--- src/rtl/karatsuba_pkg.sv ---
// Shared definitions for the sequential one-level Karatsuba multiplier:
// state encoding and the width helpers derived from the operand width.
package karatsuba_pkg;

    localparam int ST_W = 3;

    typedef enum logic [ST_W-1:0] {
        S0 = 3'b000,  // IDLE
        S1 = 3'b001,  // SUM
        S2 = 3'b010,  // Z0
        S3 = 3'b011,  // Z2
        S4 = 3'b100,  // Z1
        S5 = 3'b101   // COMBINE
    } state_e;

    function automatic int half_w(input int n);
        return n / 2;
    endfunction

    // Half sums keep their carry, so they are one bit wider than a half operand.
    function automatic int sum_w(input int n);
        return (n / 2) + 1;
    endfunction

    function automatic int prod_w(input int n);
        return n + 2;
    endfunction

endpackage

--- src/rtl/karatsuba_next_state.sv ---
// Combinational next-state decoder for the Karatsuba sequencer.
// ack_i must already be qualified with an outstanding request.
module karatsuba_next_state
    import karatsuba_pkg::*;
(
    input  state_e state_i,
    input  logic   start_i,
    input  logic   ack_i,
    output state_e state_o
);

    // Advance through the three sub-products; unused encodings fall back to idle.
    always_comb begin
        state_o = S0;
        case (state_i)
            S0:      state_o = start_i ? S1 : S0;
            S1:      state_o = S2;
            S2:      state_o = ack_i ? S3 : S2;
            S3:      state_o = ack_i ? S4 : S3;
            S4:      state_o = ack_i ? S5 : S4;
            S5:      state_o = S0;
            default: state_o = S0;
        endcase
    end

endmodule

--- src/rtl/karatsuba_seq_ctrl.sv ---
// Sequential one-level Karatsuba multiplier: owns the state register, the
// operand and partial-product registers, and the final combine stage.
module karatsuba_seq_ctrl
    import karatsuba_pkg::*;
#(
    parameter int WIDTH = 8
) (
    input  logic                        clk_i,
    input  logic                        reset_n_i,
    input  logic                        start_i,
    input  logic [WIDTH-1:0]            x_i,
    input  logic [WIDTH-1:0]            y_i,
    output logic                        busy_o,
    output logic                        done_o,
    output logic [2*WIDTH-1:0]          p_o,
    output logic                        mul_req_o,
    output logic [sum_w(WIDTH)-1:0]     mul_a_o,
    output logic [sum_w(WIDTH)-1:0]     mul_b_o,
    input  logic                        mul_ack_i,
    input  logic [prod_w(WIDTH)-1:0]    mul_p_i
);

    localparam int N  = WIDTH;
    localparam int H  = half_w(WIDTH);
    localparam int SW = sum_w(WIDTH);
    localparam int PW = prod_w(WIDTH);
    localparam int RW = 2 * WIDTH;

    state_e          state_q;
    state_e          state_d;
    logic            busy_q;
    logic            done_q;
    logic [RW-1:0]   p_q;
    logic            mul_req_q;
    logic [SW-1:0]   mul_a_q;
    logic [SW-1:0]   mul_b_q;
    logic [N-1:0]    xr_q;
    logic [N-1:0]    yr_q;
    logic [SW-1:0]   sx_q;
    logic [SW-1:0]   sy_q;
    logic [PW-1:0]   z0_q;
    logic [PW-1:0]   z2_q;
    logic [PW-1:0]   zm_q;

    logic            ack_s;
    logic [SW-1:0]   sx_s;
    logic [SW-1:0]   sy_s;
    logic [PW-1:0]   z1_s;
    logic [RW-1:0]   p_s;

    // An acknowledge only counts while a request is actually outstanding.
    assign ack_s = mul_ack_i & mul_req_q;

    assign sx_s = SW'(xr_q[H-1:0]) + SW'(xr_q[N-1:H]);
    assign sy_s = SW'(yr_q[H-1:0]) + SW'(yr_q[N-1:H]);
    assign z1_s = zm_q - z0_q - z2_q;
    assign p_s  = (RW'(z2_q) << N) + (RW'(z1_s) << H) + RW'(z0_q);

    karatsuba_next_state u_next_state (
        .state_i (state_q),
        .start_i (start_i),
        .ack_i   (ack_s),
        .state_o (state_d)
    );

    // Sequencer state, handshake outputs and datapath registers.
    always_ff @(posedge clk_i) begin
        if (!reset_n_i) begin
            state_q   <= S0;
            busy_q    <= 1'b0;
            done_q    <= 1'b0;
            p_q       <= '0;
            mul_req_q <= 1'b0;
            mul_a_q   <= '0;
            mul_b_q   <= '0;
            xr_q      <= '0;
            yr_q      <= '0;
            sx_q      <= '0;
            sy_q      <= '0;
            z0_q      <= '0;
            z2_q      <= '0;
            zm_q      <= '0;
        end else begin
            state_q <= state_d;
            busy_q  <= (state_d != S0);
            case (state_q)
                S0: begin
                    if (start_i) begin
                        xr_q   <= x_i;
                        yr_q   <= y_i;
                        done_q <= 1'b0;
                    end
                end
                S1: begin
                    sx_q      <= sx_s;
                    sy_q      <= sy_s;
                    mul_req_q <= 1'b1;
                    mul_a_q   <= SW'(xr_q[H-1:0]);
                    mul_b_q   <= SW'(yr_q[H-1:0]);
                end
                S2: begin
                    if (ack_s) begin
                        z0_q      <= mul_p_i;
                        mul_req_q <= 1'b0;
                        mul_a_q   <= SW'(xr_q[N-1:H]);
                        mul_b_q   <= SW'(yr_q[N-1:H]);
                    end
                end
                // Operands change only during the single request-low cycle.
                S3: begin
                    if (ack_s) begin
                        z2_q      <= mul_p_i;
                        mul_req_q <= 1'b0;
                        mul_a_q   <= sx_q;
                        mul_b_q   <= sy_q;
                    end else begin
                        mul_req_q <= 1'b1;
                    end
                end
                S4: begin
                    if (ack_s) begin
                        zm_q      <= mul_p_i;
                        mul_req_q <= 1'b0;
                    end else begin
                        mul_req_q <= 1'b1;
                    end
                end
                S5: begin
                    p_q    <= p_s;
                    done_q <= 1'b1;
                end
                default: begin
                    done_q    <= 1'b0;
                    mul_req_q <= 1'b0;
                end
            endcase
        end
    end

    assign busy_o    = busy_q;
    assign done_o    = done_q;
    assign p_o       = p_q;
    assign mul_req_o = mul_req_q;
    assign mul_a_o   = mul_a_q;
    assign mul_b_o   = mul_b_q;

endmodule
--- config.mk ---
export PLATFORM = ihp-sg13g2
export DESIGN_NAME = karatsuba_seq_ctrl
export DESIGN_NICKNAME = d
export VERILOG_FILES = /design/src/rtl/karatsuba_pkg.sv /design/src/rtl/karatsuba_next_state.sv /design/src/rtl/karatsuba_seq_ctrl.sv
export SDC_FILE = /design/constraint.sdc
export NUM_CORES = 1
export LEC_CHECK = 0
export BUFFER_PORTS_ARGS = -buffer_cell sg13g2_buf_2
export CAP_MARGIN = 20
export CORE_ASPECT_RATIO = 1.5
export CORE_MARGIN = 20
export CORE_UTILIZATION = 35
export CTS_BUF_LIST = sg13g2_buf_8
export DETAILED_ROUTE_END_ITERATION = 10
export HOLD_SLACK_MARGIN = 0.12
export PLACE_DENSITY = 0.52
export SLEW_MARGIN = 5
export SYNTH_ARGS = -nofsm -noshare
export SYNTH_HDL_FRONTEND = slang
export SYNTH_SLANG_ARGS = --single-unit
--- constraint.sdc ---
create_clock -name clk_i -period 4.3 [get_ports clk_i]
set_clock_uncertainty 0.15 [all_clocks]
set_input_delay 0.43 -clock clk_i [delete_from_list [all_inputs] [get_ports clk_i]]
set_output_delay 0.43 -clock clk_i [all_outputs]
set_load 0.02 [all_outputs]
==> qor.yml, run 1 <==
sta:
  finalHoldViolCount: 0
  max_freq_ghz: 0.268
  slew_headroom_pct: 81.5
  hold_ws_ps: 139
  drv_slew: 0
  tightest_slew_ps: 463
  min_period_ps: 3730
  setup_tns_ps: 0
  fanout_violations: 1
  setup_viol: 0
  rsz0062_at_grt: "no"
  period_share_pct: 86.8
critical_path:
  cp-end-kind: "register"
  crit_arrival_ps: 3700
  cp_top_family: "compound AO/OA/AOI/OAI gates"
  critPathLaunchType: "register"
  worst_ep_required_time_ps: 4260
  cpMaxStageDelayCell: "a221oi_1"
  path_buf_inv: 1
  path_class: "reg -> reg"
  slowest_delay_ps: 420
  critPathMaxFanout: 8
  crit_chain: "xor2_1 > nor3_1 > a221oi_1 > nand3_1 > o21ai_1 > nand3_1 > nor3_2 > xor2_1 > xor2_1 > buf_1 > o21ai_1 > nand4_1 > o21ai_1 > nor3_2 > a221oi_1 > mux2_1 > nand3_1"
yosys:
  seq_area_frac_synth_pct: 35.1
  ys.flop_type: "dfrbpq_1"
  synth_seq_cells: 88
  syn_inst: 903
  synth_cell_type_count: 42
  syn_area_sq_um: 12300
  yosys_warnings: 1
  avgSynthCellArea_sq_um: 13.6
drt:
  wl_per_cell_um: 24.6
  wl_metal4_um: 686
  wl_metal2_mm: 15.5
  metal3WireLength_mm: 9.49
  via_per_inst: 5.88
  firstDrtPassIters: 4
  dr.first_iter.drc_count: 266
  finalWirelength_mm: 25.6
  drt_drc_violations_left: 0
  antenna_left: 0
  vias: 6132
floorplanning:
  tapCellCount: 0
  chipHeight_um: 269
  fp.dieArea_sq_um: 52000
  core_sq_um: 34000
  fp.dieW_um: 193
  start_util_pct: 36.1
  io_pins: 59
  num_rows: 59
final_layout:
  diodes: 0
  stdcell_count: 1043
  syn_to_final_growth_pct: 8.84
  nFillCells: 2258
  layout_commonest_cell: "nand2_1"
  layout.nets: 1067
  final_layout_size_suffix_gt1_share_pct: 9.20
  final_cell_mix: "142 x nand2_1, 110 x a21oi_1, 88 x dfrbpq_1, 88 x tiehi"
cts:
  ctsRootBufferMaster: "buf_8"
  cts_buffers: 17
  clk_pin_slew_ps: 30
  holdBufCountCts: 0
  cts_sinks: 88
  ctsResizeCount: 0
  tritoncts: "built"
  cts_setup_buffers: 0
  worstSkewPairLatency_ps: 230
  clk_path_buf_depth: 2
  h-tree-depth: 4
placement:
  numPlacedInstances: 1018
  globalplace.congestion: 0.508
  portBuffers: 58
  hpwl_mm: 20.6
min_path:
  hp-class: "reg -> reg"
run:
  drv_cap: 0
outcome:
  violations: "max-fanout violations"
  outcome: "complete, but fails checks"
global_route:
  grt_pass1_vias: 6157
  antenna_found_initial: 0
  grt_pass1_wl_mm: 40.3
  grt_overflow: 0
  track_usage_pct: 6.78
  grt_max_degree: 17
pwr:
  ir_drop_v: 0.00262
  powerDensity_nw_per_um2: 136
  p_leak_nw: 1320
==> worst paths after layout <==
check	startpoint	endpoint	slack [ps]	depth (start not counted)
min	done_o$_SDFFE_PN0P_	done_o$_SDFFE_PN0P_	140	2
max	z0_q[4]$_SDFFE_PN0P_	p_o[14]$_SDFFE_PN0P_	570	17
max reg2reg	z0_q[4]$_SDFFE_PN0P_	p_o[14]$_SDFFE_PN0P_	570	17
min reg2reg	done_o$_SDFFE_PN0P_	done_o$_SDFFE_PN0P_	140	2
==> worst min-delay path, cell delays in order (launching register included) <==
cell and delay, ps:
dfrbpq_1 180, a21oi_1 40, nor3_1 30
==> power breakdown <==
| part | internal [mW] | switching [mW] |
|---|---|---|
| clock | 0.294 | 0.234 |
| combinational | 0.0540 | 0.0873 |
| sequential | 1.13 | 0.0127 |
==> synthesized netlist by cell type, types with 2 or more instances <==
library cell	instances	share of area, %
nand2_1	142	8.4
a21oi_1	110	8.1
dfrbpq_1	88	35
nor2_1	61	3.6
xnor2_1	61	7.2
o21ai_1	55	4.1
buf_1	54	3.2
nand2b_1	52	3.8
and2_1	30	2.2
inv_1	30	1.3
nand3_1	25	1.8
nor3_1	20	1.5
mux2_1	16	2.4
nor2b_1	16	1.2
a22oi_1	15	1.3
nand4_1	15	1.3
a221oi_1	12	1.4
buf_8	12	2.3
a21o_1	10	1.0
xor2_1	9	1.1
buf_2	8	0.59
buf_4	7	0.83
or2_1	7	0.52
nor3_2	6	0.80
nor4_1	6	0.53
nand3b_1	5	0.52
or4_1	5	0.59
and3_1	4	0.41
and4_1	4	0.47
inv_2	3	0.18
nor4_2	3	0.53
a21o_2	2	0.24
==> cell families (layout without fill, tap and decap cells) <==
kind of cell | Yosys count | after routing | synth area share, %
buffers and inverters | 115 | 168 | 8.79
other | 1 | 88 | 0.0591
XOR/XNOR | 70 | 70 | 8.28
AND/OR/NAND/NOR | 407 | 407 | 28.9
flip-flops | 88 | 88 | 35.1
AO/OA/AOI/OAI | 205 | 205 | 16.3
multiplexers | 17 | 17 | 2.53
==> area by class of cell <==
class / count / area [sq um] / area share [%]
Multi-Input combinational cell: 699 / 6880 / 51.5
Sequential cell: 88 / 4310 / 32.3
Timing Repair Buffer: 110 / 904 / 6.76
Tie cell: 88 / 639 / 4.78
Clock buffer: 17 / 401 / 3.00
Inverter: 33 / 185 / 1.38
Clock inverter: 8 / 43.5 / 0.326
==> state kept, by name, indices dropped and copies added (netlist names) <==
register,cells
p_o,16
z0_q,10
z2_q,10
zm_q,10
xr_q,8
yr_q,8
mul_a_o,5
mul_b_o,5
sx_q,5
sy_q,5
state_q,3
busy_o,1
done_o,1
mul_req_o,1
==> routing by layer <==
metal	global-route usage, %	up-vias	share of wire [%]
Metal3	9.18	88	37
Metal1	-	3277	-
Metal4	0	0	2.7
Metal5	0	-	0
Metal2	18.9	2767	60
==> metrics by stage <==
| stage | area [sq um] | power (mW) | setup slack, ps | utilization, % |
|---|---|---|---|---|
| global route | 13400 | 1.89 | 234 | 39.3 |
| CTS | 13400 | 1.84 | 606 | 39.3 |
| detailed placement | 12900 | 1.30 | 615 | 37.9 |
| floorplan | 12900 | 1.26 | 1340 | - |
| finish | 13400 | 1.82 | 567 | 39.3 |
| global placement | 12900 | 1.30 | 721 | 37.9 |
No activity file was read; power rests on OpenSTA's default activity.
==> run 2: changes to the inputs <==
--- a/config.mk
+++ b/config.mk
@@ -14,6 +14,7 @@
 export DETAILED_ROUTE_END_ITERATION = 10
 export HOLD_SLACK_MARGIN = 0.12
 export PLACE_DENSITY = 0.52
+export REMOVE_ABC_BUFFERS = 1
 export SLEW_MARGIN = 5
 export SYNTH_ARGS = -nofsm -noshare
 export SYNTH_HDL_FRONTEND = slang
==> qor.yml, run 2 (same netlist as run 1, synthesis figures left out) <==
cts:
  ctsResizeCount: 0
  worstSkewPairLatency_ps: 240
  holdBufCountCts: 0
  clk_pin_slew_ps: 40
  clk_path_buf_depth: 2
  tritoncts: "built"
  cts_sinks: 88
  cts_setup_buffers: 0
  cts_buffers: 17
  h-tree-depth: 4
  ctsRootBufferMaster: "buf_8"
pwr:
  total_power_mw: 1.81
  p_leak_nw: 1320
  ir_drop_v: 0.00259
  powerDensity_nw_per_um2: 135
final_layout:
  diodes: 0
  design_area_sq_um: 13400
  syn_to_final_growth_pct: 8.96
  stdcell_count: 1045
  largest_reg_flops: 16
  layout.nets: 1069
  layout_commonest_cell: "nand2_1"
  final_cell_mix: "142 x nand2_1, 110 x a21oi_1, 88 x dfrbpq_1, 88 x tiehi"
  final_layout_size_suffix_gt1_share_pct: 9.19
placement:
  globalplace.congestion: 0.510
  dp_slack_ps: 522
  portBuffers: 58
  hpwl_mm: 21.0
  numPlacedInstances: 1020
  place_area_sq_um: 12900
critical_path:
  slowest_delay_ps: 420
  r2r-start: "z0_q[4]$_SDFFE_PN0P_"
  r2r_end: "p_o[15]$_SDFFE_PN0P_"
  critPathLaunchType: "register"
  cp_top_family: "simple AND/OR/NAND/NOR gates"
  r2r_cells: 17
  worst_ep_required_time_ps: 4260
  reg2reg_slack_ps: 440
  cpMaxStageDelayCell: "a221oi_1"
  cp-end-kind: "register"
  path_class: "reg -> reg"
  path_buf_inv: 1
  crit_arrival_ps: 3820
  crit_chain: "xor2_1 > nor3_1 > a221oi_1 > nand3_1 > o21ai_1 > nand3_1 > nor3_2 > xor2_1 > xor2_1 > buf_1 > o21ai_1 > nand4_1 > o21ai_1 > nor4_1 > or4_1 > nor3_2 > nand3b_1"
  critPathMaxFanout: 8
  crit_start: "z0_q[4]$_SDFFE_PN0P_"
global_route:
  grt_max_degree: 17
  grt_pass1_vias: 6090
  grt_pass1_wl_mm: 40.6
  antenna_found_initial: 0
  track_usage_pct: 6.88
  grt_overflow: 0
floorplanning:
  io_pins: 59
  core_sq_um: 34000
  tapCellCount: 0
  num_rows: 59
  fp.dieArea_sq_um: 52000
  chipHeight_um: 269
  start_util_pct: 36.1
  fp.dieW_um: 193
drt:
  via_per_inst: 5.88
  vias: 6144
  drt_drc_violations_left: 0
  maxUsedRoutingLayer: "Metal4"
  metal3WireLength_mm: 9.36
  dr.first_iter.drc_count: 340
  wl_per_cell_um: 24.8
  antenna_left: 0
  firstDrtPassIters: 4
  wl_metal4_mm: 1.02
  finalWirelength_mm: 25.9
  wl_metal2_mm: 15.5
sta:
  slew_headroom_pct: 73.3
  rsz0062_at_grt: "no"
  period_share_pct: 89.7
  tightest_slew_ps: 669
  max_freq_ghz: 0.259
  setup_slack_ps: 444
  drv_slew: 0
  fanout_violations: 1
  finalHoldViolCount: 0
  min_period_ps: 3860
  setup_tns_ps: 0
  setup_viol: 0
outcome:
  violations: "max-fanout violations"
  outcome: "complete, but fails checks"
run:
  drv_cap: 0
min_path:
  hold_depth: 2
  hp-class: "reg -> reg"
  min_from: "p_o[6]$_SDFFE_PN0P_"
  worst_hold_path.endpoint: "p_o[6]$_SDFFE_PN0P_"
[run 2: worst max path at each step]
stage / endpoint / slack [ps] / cells after the start
floorplan: p_o[15]$_SDFFE_PN0P_ / 1140 / 16
global placement: p_o[15]$_SDFFE_PN0P_ / 640 / 17
detailed placement: p_o[15]$_SDFFE_PN0P_ / 520 / 17
CTS: p_o[15]$_SDFFE_PN0P_ / 520 / 17
global route: p_o[15]$_SDFFE_PN0P_ / 120 / 17
finish: p_o[15]$_SDFFE_PN0P_ / 440 / 17
[run 2: worst reg2reg max path: stages, from the launching register on]
cell      delay [ps]
dfrbpq_1         290
xor2_1           290
nor3_1            80
a221oi_1         420
nand3_1          360
o21ai_1           90
nand3_1          110
nor3_2            90
xor2_1           200
xor2_1           190
buf_1            150
o21ai_1          140
nand4_1          320
o21ai_1          280
nor4_1           110
or4_1            260
nor3_2           100
nand3b_1          80
[run 2: metal layers]
layer   GRT usage (%)  vias up
Metal5              0        -
Metal4          0.262        0
Metal3           9.02      126
Metal2           19.3     2724
Metal1              -     3294
[run 2: where the power goes]
group	internal (mW)	total (mW)	switching (mW)
Combinational	0.0542	0.142	0.0873
Clock	0.293	0.521	0.227
Sequential	1.13	1.15	0.0129
Total	1.48	1.81	0.327
[run 2: final cells by class]
cell class | count | area (sq um)
Fill cell | 2267 | 20700
Multi-Input combinational cell | 699 | 6880
Clock inverter | 8 | 43.5
Inverter | 33 | 185
Sequential cell | 88 | 4310
Clock buffer | 17 | 401
Tie cell | 88 | 639
Timing Repair Buffer | 112 | 918
[run 2: stage by stage]
step / hold WS [ps] / util (%)
finish: 143 / 39.3
global route: 166 / 39.3
CTS: 148 / 39.3
detailed placement: 139 / 38.0
global placement: 134 / 38.0
floorplan: 129 / -
